## src/rtl/hs32_mem_arbiter_if.sv

```systemverilog
// hs32 memory request bus: execute/fetch initiator ports plus the SRAM-style memory port.
// slave = arbiter view, master = initiators and memory view.
interface hs32_mem_arbiter_if;
  logic [31:0] addr_x, dtw_x, dtrm_x;
  logic        rw_x, reqm_x, rdym_x;
  logic [31:0] addr_f, dtrm_f;
  logic        reqm_f, rdym_f;
  logic [31:0] mem_addr, mem_dout, mem_din;
  logic        mem_we, mem_ce;

  modport slave (
    input  addr_x, dtw_x, rw_x, reqm_x, addr_f, reqm_f, mem_din,
    output rdym_x, dtrm_x, rdym_f, dtrm_f, mem_addr, mem_dout, mem_we, mem_ce
  );
  modport master (
    output addr_x, dtw_x, rw_x, reqm_x, addr_f, reqm_f, mem_din,
    input  rdym_x, dtrm_x, rdym_f, dtrm_f, mem_addr, mem_dout, mem_we, mem_ce
  );
endinterface

```

## src/rtl/hs32_mem_arbiter.sv

```systemverilog
// Two-initiator (execute r/w, fetch read-only) arbiter onto one fixed-wait SRAM port.
// HS32_ARB_RR_EN selects round-robin tie-break; otherwise execute has fixed priority.
module hs32_mem_arbiter #(
  parameter int WAIT_CYCLES = 1
) (
  input logic               clk,
  input logic               reset,
  hs32_mem_arbiter_if.slave bus
);
  typedef enum logic [1:0] {IDLE, ACCESS, DONE, GAP} state_t;

  state_t     state;
  logic [3:0] cnt;
  logic       grant_f;
  logic       pick_f;

`ifdef HS32_ARB_RR_EN
  logic last_f;

  // On a tie the port that did not win last time gets the grant.
  always_comb pick_f = bus.reqm_f && (!bus.reqm_x || !last_f);

  always_ff @(posedge clk or negedge reset) begin
    if (!reset)                                         last_f <= 1'b1;
    else if (state == IDLE && (bus.reqm_x || bus.reqm_f)) last_f <= pick_f;
  end
`else
  always_comb pick_f = bus.reqm_f && !bus.reqm_x;
`endif

  always_ff @(posedge clk or negedge reset) begin
    if (!reset) begin
      state        <= IDLE;
      cnt          <= '0;
      grant_f      <= 1'b0;
      bus.mem_addr <= '0;
      bus.mem_dout <= '0;
      bus.mem_we   <= 1'b0;
      bus.mem_ce   <= 1'b0;
      bus.rdym_x   <= 1'b0;
      bus.rdym_f   <= 1'b0;
      bus.dtrm_x   <= '0;
      bus.dtrm_f   <= '0;
    end else begin
      case (state)
        IDLE: if (bus.reqm_x || bus.reqm_f) begin
          grant_f      <= pick_f;
          bus.mem_addr <= pick_f ? bus.addr_f : bus.addr_x;
          bus.mem_dout <= bus.dtw_x;
          bus.mem_we   <= !pick_f && bus.rw_x;
          bus.mem_ce   <= 1'b1;
          cnt          <= 4'(WAIT_CYCLES - 1);
          state        <= ACCESS;
        end
        ACCESS: if (cnt == '0) begin
          if (!bus.mem_we) begin
            if (grant_f) bus.dtrm_f <= bus.mem_din;
            else         bus.dtrm_x <= bus.mem_din;
          end
          bus.mem_ce <= 1'b0;
          bus.mem_we <= 1'b0;
          bus.rdym_x <= !grant_f;
          bus.rdym_f <= grant_f;
          state      <= DONE;
        end else begin
          cnt <= cnt - 4'd1;
        end
        DONE: begin
          bus.rdym_x <= 1'b0;
          bus.rdym_f <= 1'b0;
          state      <= GAP;
        end
        // Dead cycle: the initiator's reqm drop has settled before the next arbitration.
        GAP:     state <= IDLE;
        default: state <= IDLE;
      endcase
    end
  end
endmodule
```

## src/flat_wrapper.sv

```systemverilog
// flat-port wrapper written by rule: the top's interface ports become plain ports
module hs32_mem_arbiter_flat 
#(
  parameter int WAIT_CYCLES = 1
)
  (clk, reset, bus_addr_x, bus_dtw_x, bus_rw_x, bus_reqm_x, bus_addr_f, bus_reqm_f, bus_mem_din, bus_rdym_x, bus_dtrm_x, bus_rdym_f, bus_dtrm_f, bus_mem_addr, bus_mem_dout, bus_mem_we, bus_mem_ce);
  hs32_mem_arbiter_if bus_i ();
  input logic clk;
  input logic reset;
  input wire logic [$bits(bus_i.addr_x)-1:0] bus_addr_x;
  input wire logic [$bits(bus_i.dtw_x)-1:0] bus_dtw_x;
  input wire logic [$bits(bus_i.rw_x)-1:0] bus_rw_x;
  input wire logic [$bits(bus_i.reqm_x)-1:0] bus_reqm_x;
  input wire logic [$bits(bus_i.addr_f)-1:0] bus_addr_f;
  input wire logic [$bits(bus_i.reqm_f)-1:0] bus_reqm_f;
  input wire logic [$bits(bus_i.mem_din)-1:0] bus_mem_din;
  output wire logic [$bits(bus_i.rdym_x)-1:0] bus_rdym_x;
  output wire logic [$bits(bus_i.dtrm_x)-1:0] bus_dtrm_x;
  output wire logic [$bits(bus_i.rdym_f)-1:0] bus_rdym_f;
  output wire logic [$bits(bus_i.dtrm_f)-1:0] bus_dtrm_f;
  output wire logic [$bits(bus_i.mem_addr)-1:0] bus_mem_addr;
  output wire logic [$bits(bus_i.mem_dout)-1:0] bus_mem_dout;
  output wire logic [$bits(bus_i.mem_we)-1:0] bus_mem_we;
  output wire logic [$bits(bus_i.mem_ce)-1:0] bus_mem_ce;
  assign bus_i.addr_x = bus_addr_x;
  assign bus_i.dtw_x = bus_dtw_x;
  assign bus_i.rw_x = bus_rw_x;
  assign bus_i.reqm_x = bus_reqm_x;
  assign bus_i.addr_f = bus_addr_f;
  assign bus_i.reqm_f = bus_reqm_f;
  assign bus_i.mem_din = bus_mem_din;
  assign bus_rdym_x = bus_i.rdym_x;
  assign bus_dtrm_x = bus_i.dtrm_x;
  assign bus_rdym_f = bus_i.rdym_f;
  assign bus_dtrm_f = bus_i.dtrm_f;
  assign bus_mem_addr = bus_i.mem_addr;
  assign bus_mem_dout = bus_i.mem_dout;
  assign bus_mem_we = bus_i.mem_we;
  assign bus_mem_ce = bus_i.mem_ce;
  hs32_mem_arbiter #(.WAIT_CYCLES(WAIT_CYCLES)) u_core (.clk(clk), .reset(reset), .bus(bus_i));
endmodule
```

## config.mk

```make
export PLATFORM = asap7
export DESIGN_NAME = hs32_mem_arbiter_flat
export DESIGN_NICKNAME = d
export VERILOG_FILES = /design/src/rtl/hs32_mem_arbiter_if.sv /design/src/rtl/hs32_mem_arbiter.sv /design/src/flat_wrapper.sv
export SDC_FILE = /design/constraint.sdc
export NUM_CORES = 1
export LEC_CHECK = 0
export BUFFER_PORTS_ARGS = -buffer_cell BUFx2_ASAP7_75t_R
export CAP_MARGIN = 10
export CELL_PAD_IN_SITES_DETAIL_PLACEMENT = 0
export CELL_PAD_IN_SITES_GLOBAL_PLACEMENT = 1
export CORE_AREA = 0.5 0.5 17.1 17.3
export CORNER = BC
export CTS_CLUSTER_DIAMETER = 15
export CTS_CLUSTER_SIZE = 30
export DETAILED_ROUTE_END_ITERATION = 8
export DIE_AREA = 0 0 17.6 17.8
export PLACE_DENSITY_LB_ADDON = 0.12
export SLEW_MARGIN = 20
export SYNTH_ARGS = -nofsm -noshare
export SYNTH_HDL_FRONTEND = slang
export SYNTH_SLANG_ARGS = --single-unit
```

## constraint.sdc

```tcl
# times in ps, capacitances in fF
create_clock -name clk -period 190 [get_ports clk]
set_input_delay 38 -clock clk [delete_from_list [all_inputs] [get_ports clk]]
set_output_delay 38 -clock clk [all_outputs]
set_load 1 [all_outputs]
```

==> results of run 1 <==
-- logic make-up after synthesis --
| logic type | Yosys count |
|---|---|
| AO/OA/AOI/OAI | 181 |
| buffers and inverters | 181 |
| flip-flops | 139 |
| other | 1 |
| AND/OR/NAND/NOR | 177 |
-- metal layers --
layer	GRT usage (%)	routed length (um)	part of all wire (%)
M2	19.6	882	40
M3	15.8	997	46
M4	3.80	217	9.9
M5	2.50	85	3.9
M6	0	0	0
M7	0	0	0
-- worst max-delay path by stage --
stage	start	endpoint	slack, ps	depth (start not counted)
after CTS	u_core.bus.mem_we	bus_mem_we	8	2
after detailed placement	u_core.cnt[1]	u_core.bus.dtrm_f[9]	13	4
after global placement	u_core.cnt[3]	u_core.bus.dtrm_f[4]	15	4
after floorplan	u_core.cnt[0]	u_core.bus.dtrm_f[11]	-2	6
after global routing	u_core.cnt[1]	u_core.bus.dtrm_f[15]	1	5
final	u_core.cnt[1]	u_core.bus.dtrm_f[15]	5	4
-- per-stage QoR --
stage	power, mW	utilization (%)	std cells
global placement	5.01	45.2	1193
CTS	6.12	48.8	1294
floorplan	4.24	-	817
detailed placement	5.02	45.2	1193
finish	6.08	49.5	1320
global route	6.32	49.5	1320
-- power breakdown --
group / total (mW) / switching, mW / internal [mW]
sequential: 2.12 / 0.276 / 1.84
clock: 1.06 / 0.486 / 0.574
combinational: 2.90 / 1.27 / 1.63
total: 6.08 / 2.03 / 4.05
-- state kept, by name, indices dropped and copies added (netlist names) --
register,count
u_core.bus.mem_we,1
u_core.bus.dtrm_x,32
u_core.bus.rdym_x,1
u_core.grant_f,1
u_core.bus.rdym_f,1
u_core.state,2
u_core.cnt,4
u_core.bus.mem_ce,1
u_core.bus.mem_addr,32
u_core.bus.mem_dout,32
u_core.bus.dtrm_f,32
-- synthesized netlist by cell type (all sizes together) (3+ instances only) --
cell,n,area (um^2)
DFFASRHQN,139,52.7
AND3,34,2.97
OA21,33,3.37
OR2,32,2.80
INV,139,6.08
AND2,34,2.97
NAND2,5,0.437
BUF,42,4.74
AO21,133,12.5
OA211,3,0.350
NOR2,68,5.95
-- worst register-to-register path, delay by kind of cell (launching register included) --
family | cells | stage delay, ps
buffers and inverters | 1 | 24
AOI/OAI and AO/OA | 1 | 34
and+or+nand+nor | 2 | 69
DFF | 1 | 43
-- area by class of cell --
type	count	share of cell area, %
clock buffers	20	2.69
clock inverters	12	0.948
inverters	139	4.44
multi-input cells	358	24.6
flip-flops and latches	139	38.5
well taps	124	2.64
tie cells	139	4.44
repair buffers	389	21.8
-- what timing repair did --
item                                    4_1_cts  5_1_grt
hold buffers                                 69       26
endpoints found under the setup margin        0        0
endpoints found under the hold margin       112       33
==> impl_metrics.ini, run 1 <==
[route]
wl_per_cell_um = 1.65
wirelength_mm = 2.18
drtIter0Drc = 124
route.detailed.drc = 0
ant_nets = 0
num_vias = 7628
dr.pass1.iters = 4
via_per_inst = 5.78

[critical_path]
cp.buffers_inverters = 1
rr_startpoint = u_core.cnt[1]
crit_path_max_fanout = 35
cp_data_required_time_ps = 237
rrSetupSlack_ps = 5
critPathCaptureType = flip-flop
cp_cell_sequence = AND4x2 > AND5x2 > BUFx24 > AO21x2
cpPeakStageDelay_ps = 43
critical_path.startpoint_type = flip-flop
crit_path_top_delay_cell = DFFASRHQNx1
reg2regPathDepth = 4
critPathArrivalTime_ps = 231
worst-setup-path-type = flip-flop to flip-flop
path_delay_family = simple AND/OR/NAND/NOR gates
timing.rr.end = u_core.bus.dtrm_f[15]

[sta]
setup-tns-final_ps = 0
rsz0062_at_grt = false
setup_ws_ps = 5.48
tightest_slew_ps = 60.1
final_max_slew_viol_count = 0
max_freq_mhz = 5420
period_share_pct = 97.1
finalSetupViolCount = 0
fin_crit_ps = 185
hold_viol_final = 0
max_slew_margin_pct = 81.2
worst_hold_slack_ps = 3.15
finClkSkew_ps = 3.70

[cts]
cts_tree = done
htreeDepth = 4
clk_pin_slew_ps = 14
postCtsSetupRepairBufs = 0
root_buffer = BUFx4
clk_latency_ps = 62
cts.sinks = 139
cts_resized = 0
clk_path_buf_depth = 2
cts_made_buffers = 17

[grt]
grt-ovfl-total = 0
grtUsageTotal_pct = 8.41
grt_pass1_vias = 7199
grt_max_degree = 37
grt_pass1_wl_mm = 3.39

[die]
die_y_um = 17.8
core-area_um2 = 277
fp-row-count = 62
die-area_um2 = 313
die_w_um = 17.6
initial_core_util_pct = 35.1
ios = 265

[finish]
drive_above_1_share_pct = 48.7
antennaDiodeCount = 0
layout_commonest_cell = BUFx2
seqCellArea_um2 = 52.7
final_area_um2 = 137
areaGrowthSynthToFinish_pct = 40.8
multiInputGateArea_um2 = 33.7
final_cell_mix = BUFx2 (360), INVx1 (139), DFFASRHQNx1 (139), TIEHIx1 (139), AO21x1 (77)
nets = 1316
nFillCells = 1631

[yosys]
synth-simple-area-share_pct = 16.4
yosysWarnings = 1
syn_area_um2 = 97.2
synthXorXnorAreaFrac_pct = 0
synth_comb_area_leader = compound AO/OA/AOI/OAI gates
syn_avg_cell_area_um2 = 0.143
ys_types = 26
ys_ff_latch = 139
synth-main-ff-cell = DFFASRHQNx1
synth_compound_area_share_pct = 18.3
synth_cells = 679
async_flop_share_pct = 100
synthAdderAreaFrac_pct = 0
seq_area_frac_synth_pct = 54.2

[job]
cap_violations = 0

[hold_path]
hold_depth = 3
holdPathEnd = u_core.bus.mem_addr[28]
hp-class = input pin to flip-flop
hp-start = bus_addr_x[28]

[pwr]
peakVddDrop_uv = 17000
power_density_nw_per_um2 = 44400
p_leak_nw = 65.9

[run_status]
run_status = finished, final reports clean

[place]
dp_worst_setup_slack_ps = 12.8
dp.final_hpwl_mm = 1.60
port_buffers = 264
post_dp_cell_area_um2 = 125
gp_congestion = 0.546
Note: power is estimated with default switching activity, not from simulation.
==> run 2: changes to the inputs <==
--- a/config.mk
+++ b/config.mk
@@ -16,6 +16,7 @@
 export DETAILED_ROUTE_END_ITERATION = 8
 export DIE_AREA = 0 0 17.6 17.8
 export PLACE_DENSITY_LB_ADDON = 0.12
+export SETUP_SLACK_MARGIN = 15.0
 export SLEW_MARGIN = 20
 export SYNTH_ARGS = -nofsm -noshare
 export SYNTH_HDL_FRONTEND = slang
==> impl_metrics.ini, run 2 (synthesis results as in run 1) <==
[cts]
clk_path_buf_depth = 2
htreeDepth = 4
root_buffer = BUFx4
cts_tree = done
cts_made_buffers = 17
cts.sinks = 139
clk_latency_ps = 60
clk_pin_slew_ps = 14

[finish]
final_cell_mix = BUFx2 (346), INVx1 (139), DFFASRHQNx1 (139), TIEHIx1 (139), AO21x1 (77)
antennaDiodeCount = 0
drive_above_1_share_pct = 49.3
final_area_um2 = 139
fin_util_pct = 50.1
areaGrowthSynthToFinish_pct = 42.7
nets = 1331
nFillCells = 1593
layout_commonest_cell = BUFx2

[place]
port_buffers = 264
dp.final_hpwl_mm = 1.57
gp_congestion = 0.531
dp_worst_setup_slack_ps = 14.1
post_dp_cell_area_um2 = 125

[route]
num_vias = 7699
dr.pass1.iters = 3
ant_nets = 0
drtIter0Drc = 129
via_per_inst = 5.77
wl_per_cell_um = 1.67
route.detailed.drc = 0
wirelength_mm = 2.22

[critical_path]
critical_path.startpoint_type = flip-flop
cp_cell_sequence = INVx1 > BUFx3
crit_path_top_delay_cell = DFFASRHQNx1
path_delay_family = flip-flops
cp_data_required_time_ps = 152
critPathCaptureType = output port
rr_startpoint = u_core.cnt[0]
crit_path_max_fanout = 2
worst-setup-path-type = flip-flop to output port
cpPeakStageDelay_ps = 47
cp.depth = 2
critPathArrivalTime_ps = 133
worstSetupStartpoint = u_core.bus.dtrm_x[22]
reg2regPathDepth = 4
cp.buffers_inverters = 2

[sta]
max_freq_mhz = 5860
final_max_slew_viol_count = 0
period_share_pct = 89.8
hold_viol_final = 0
finClkSkew_ps = 2.57
setup-tns-final_ps = 0
finalSetupViolCount = 0
rsz0062_at_grt = true
max_slew_margin_pct = 73.8
tightest_slew_ps = 83.8
fin_crit_ps = 171
setup_ws_ps = 19.5

[run_status]
run_status = finished, final reports clean

[pwr]
peakVddDrop_uv = 18400
power_density_nw_per_um2 = 44900
p_leak_nw = 68.0
power_mw = 6.23

[die]
initial_core_util_pct = 35.1
core-area_um2 = 277
fp-row-count = 62
die_y_um = 17.8
ios = 265
die_w_um = 17.6
die-area_um2 = 313

[hold_path]
hold_depth = 3
hp-class = input pin to flip-flop
hp-start = bus_mem_din[2]

[grt]
grt_max_degree = 38
grt-ovfl-total = 0
grtUsageTotal_pct = 8.57
grt_pass1_vias = 7248
grt_pass1_wl_mm = 3.47

[job]
cap_violations = 0
-- run 2: cell types whose count changed in the layout (fill, tap and decap cells not counted), moves of 2 or more --
cell and change:
BUFx3 +24, BUFx2 -14, BUFx6f +3, BUFx12f +2, INVx3 -2
-- run 2: worst min-delay path: stages --
cell and delay (ps):
BUFx2 11, BUFx2 13, AO21x1 14
-- run 2: final cells by class --
| type | instances | area [um^2] | area share (%) |
|---|---|---|---|
| tie cells | 139 | 6.08 | 4.38 |
| flip-flops and latches | 139 | 52.7 | 38.0 |
| clock buffers | 20 | 3.75 | 2.70 |
| multi-input cells | 358 | 33.7 | 24.3 |
| well taps | 124 | 3.62 | 2.61 |
| clock inverters | 11 | 1.24 | 0.894 |
| repair buffers | 404 | 31.5 | 22.7 |
| inverters | 139 | 6.08 | 4.38 |
-- run 2: routing by layer --
metal	GRT usage, %	wire length [um]	up-vias
M7	0	0	-
M6	0	0	0
M5	2.74	89	0
M4	3.53	203	147
M3	16.2	1020	453
M2	20.0	907	4096
M1	-	-	3003
-- run 2: final timing paths --
| path | endpoint | slack, ps |
|---|---|---|
| min in group asynchronous | u_core.bus.mem_addr[19] | 9 |
| hold reg to reg | u_core.bus.mem_dout[29] | 48 |
| setup reg to reg | u_core.bus.dtrm_f[16] | 20 |
| setup / recovery | bus_dtrm_x[22] | 19 |
| max in group asynchronous | u_core.bus.mem_dout[1] | 124 |
| hold / removal | u_core.bus.dtrm_x[2] | 2 |
-- run 2: per-stage QoR --
step                hold slack, ps  std cells
finish                        2.19       1334
global route                 0.184       1334
CTS                         0.0409       1292
detailed placement            44.2       1193
global placement              43.3       1193
floorplan                     21.1        817
-- run 2: where the power goes --
group	leakage (nW)	internal (mW)	switching, mW
sequential	16.0	1.85	0.255
combinational	47.7	1.74	1.32
clock	4.32	0.583	0.486
total	68.0	4.16	2.06
-- run 2: what timing repair did --
item                       in CTS  in global routing
setup buffers                   1                 20
pin swaps                       0                  2
hold endpoints to repair      121                 25
setup endpoints to repair      13                 71
gates cloned                    0                  1
hold buffers                   67                 21
resized for setup               3                 12
==> run 3: changes to the inputs <==
--- a/config.mk
+++ b/config.mk
@@ -7,7 +7,7 @@
 export LEC_CHECK = 0
 export BUFFER_PORTS_ARGS = -buffer_cell BUFx2_ASAP7_75t_R
 export CAP_MARGIN = 10
-export CELL_PAD_IN_SITES_DETAIL_PLACEMENT = 0
+export CELL_PAD_IN_SITES_DETAIL_PLACEMENT = 1
 export CELL_PAD_IN_SITES_GLOBAL_PLACEMENT = 1
 export CORE_AREA = 0.5 0.5 17.1 17.3
 export CORNER = BC
==> impl_metrics.ini, run 3 (synthesis results as in run 1) <==
[die]
fp-row-count = 62
ios = 265
die-area_um2 = 313
initial_core_util_pct = 35.1
die_w_um = 17.6
die_y_um = 17.8
core-area_um2 = 277

[sta]
hold_viol_final = 0
fin_crit_ps = 172
rsz0062_at_grt = true
max_freq_mhz = 5800
finalSetupViolCount = 0
max_slew_margin_pct = 66.1
setup-tns-final_ps = 0
final_max_slew_viol_count = 0
finClkSkew_ps = 3.01
worst_hold_slack_ps = 3.01
tightest_slew_ps = 109
period_share_pct = 90.7

[finish]
final_cell_mix = BUFx2 (347), INVx1 (139), DFFASRHQNx1 (139), TIEHIx1 (139), AO21x1 (77)
antennaDiodeCount = 0
seqCellArea_um2 = 52.7
drive_above_1_share_pct = 49.0
layout_commonest_cell = BUFx2
nFillCells = 2053
final_area_um2 = 138
nets = 1328
multiInputGateArea_um2 = 33.8
areaGrowthSynthToFinish_pct = 42.4
fin_util_pct = 50.1

[cts]
clk_latency_ps = 61
htreeDepth = 4
clk_pin_slew_ps = 11
cts.sinks = 139
clk_path_buf_depth = 2
cts_tree = done
root_buffer = BUFx4
cts_made_buffers = 17

[route]
num_vias = 7697
via_per_inst = 5.80
dr.pass1.iters = 4
drtIter0Drc = 169
wl_per_cell_um = 1.74
ant_nets = 0
route.detailed.drc = 0
wirelength_mm = 2.30

[grt]
grt_pass1_vias = 7571
grtUsageTotal_pct = 9.03
grt_pass1_wl_mm = 3.64
grt_max_degree = 38
grt-ovfl-total = 0

[critical_path]
cp.buffers_inverters = 1
path_delay_family = simple AND/OR/NAND/NOR gates
critPathArrivalTime_ps = 218
cpPeakStageDelay_ps = 43
critPathCaptureType = flip-flop
critical_path.startpoint_type = flip-flop
cp_data_required_time_ps = 236
crit_path_top_delay_cell = DFFASRHQNx1
crit_path_max_fanout = 22
worst-setup-path-type = flip-flop to flip-flop
cp_cell_sequence = AND4x2 > AND5x2 > BUFx12f > AO21x2

[pwr]
p_leak_nw = 68.2
peakVddDrop_uv = 21000
power_density_nw_per_um2 = 45200
power_mw = 6.26

[job]
cap_violations = 0

[place]
gp_congestion = 0.531
post_dp_cell_area_um2 = 125
dp.final_hpwl_mm = 1.66
port_buffers = 264

[hold_path]
hp-class = input pin to flip-flop

[run_status]
run_status = finished, final reports clean
[run 3: final cells by class]
class | instances | area share, %
Sequential cell | 139 | 38.1
Multi-Input combinational cell | 358 | 24.4
Timing Repair Buffer | 401 | 22.7
Inverter | 139 | 4.39
Tie cell | 139 | 4.39
Clock buffer | 26 | 3.43
Tap cell | 124 | 2.61
Clock inverter | 1 | 0.0527
[run 3: worst paths after layout]
path                            cells after the start  slack [ps]                 endpoint                     from
worst max-delay path                                4          18    u_core.bus.dtrm_f[21]            u_core.cnt[0]
worst min-delay path                                3           3     u_core.bus.dtrm_x[0]           bus_mem_din[0]
worst max register to register                      4          18    u_core.bus.dtrm_f[21]            u_core.cnt[0]
worst min register to register                      2          48  u_core.bus.mem_dout[25]  u_core.bus.mem_dout[25]
max in group asynchronous                           4         115   u_core.bus.mem_addr[8]                    reset
min in group asynchronous                           3          11    u_core.bus.dtrm_f[25]                    reset
[run 3: layer usage]
metal,up-vias,routed length (um),track usage [%]
M1,2993,-,-
M2,4145,910,20.5
M3,416,1100,17.6
M4,143,208,3.96
M5,0,85,2.60
M6,0,0,0
M7,-,0,0
[run 3: worst register-to-register path: stages (launching register included)]
cell         delay (ps)
DFFASRHQNx1          43
AND4x2               31
AND5x2               33
BUFx12f              18
AO21x2               32
[run 3: power by group]
| group | internal (mW) | switching [mW] | total, mW |
|---|---|---|---|
| combinational | 1.74 | 1.33 | 3.07 |
| sequential | 1.85 | 0.261 | 2.11 |
| clock | 0.683 | 0.403 | 1.09 |
| total | 4.27 | 1.99 | 6.26 |
[run 3: through the flow]
step                      cells  setup slack (ps)
after global placement     1193              14.9
after CTS                  1298              15.1
final                      1327              17.6
after detailed placement   1193              14.1
after global routing       1327              11.3
after floorplan             817              7.00
[run 3: repair_timing]
item | in CTS | in global routing
gates cloned | 0 | 1
gates resized for setup | 2 | 14
endpoints found under the setup margin | 13 | 97
hold endpoints to repair | 122 | 10
setup buffers | 1 | 19
hold buffers | 77 | 9
pin swaps | 0 | 4
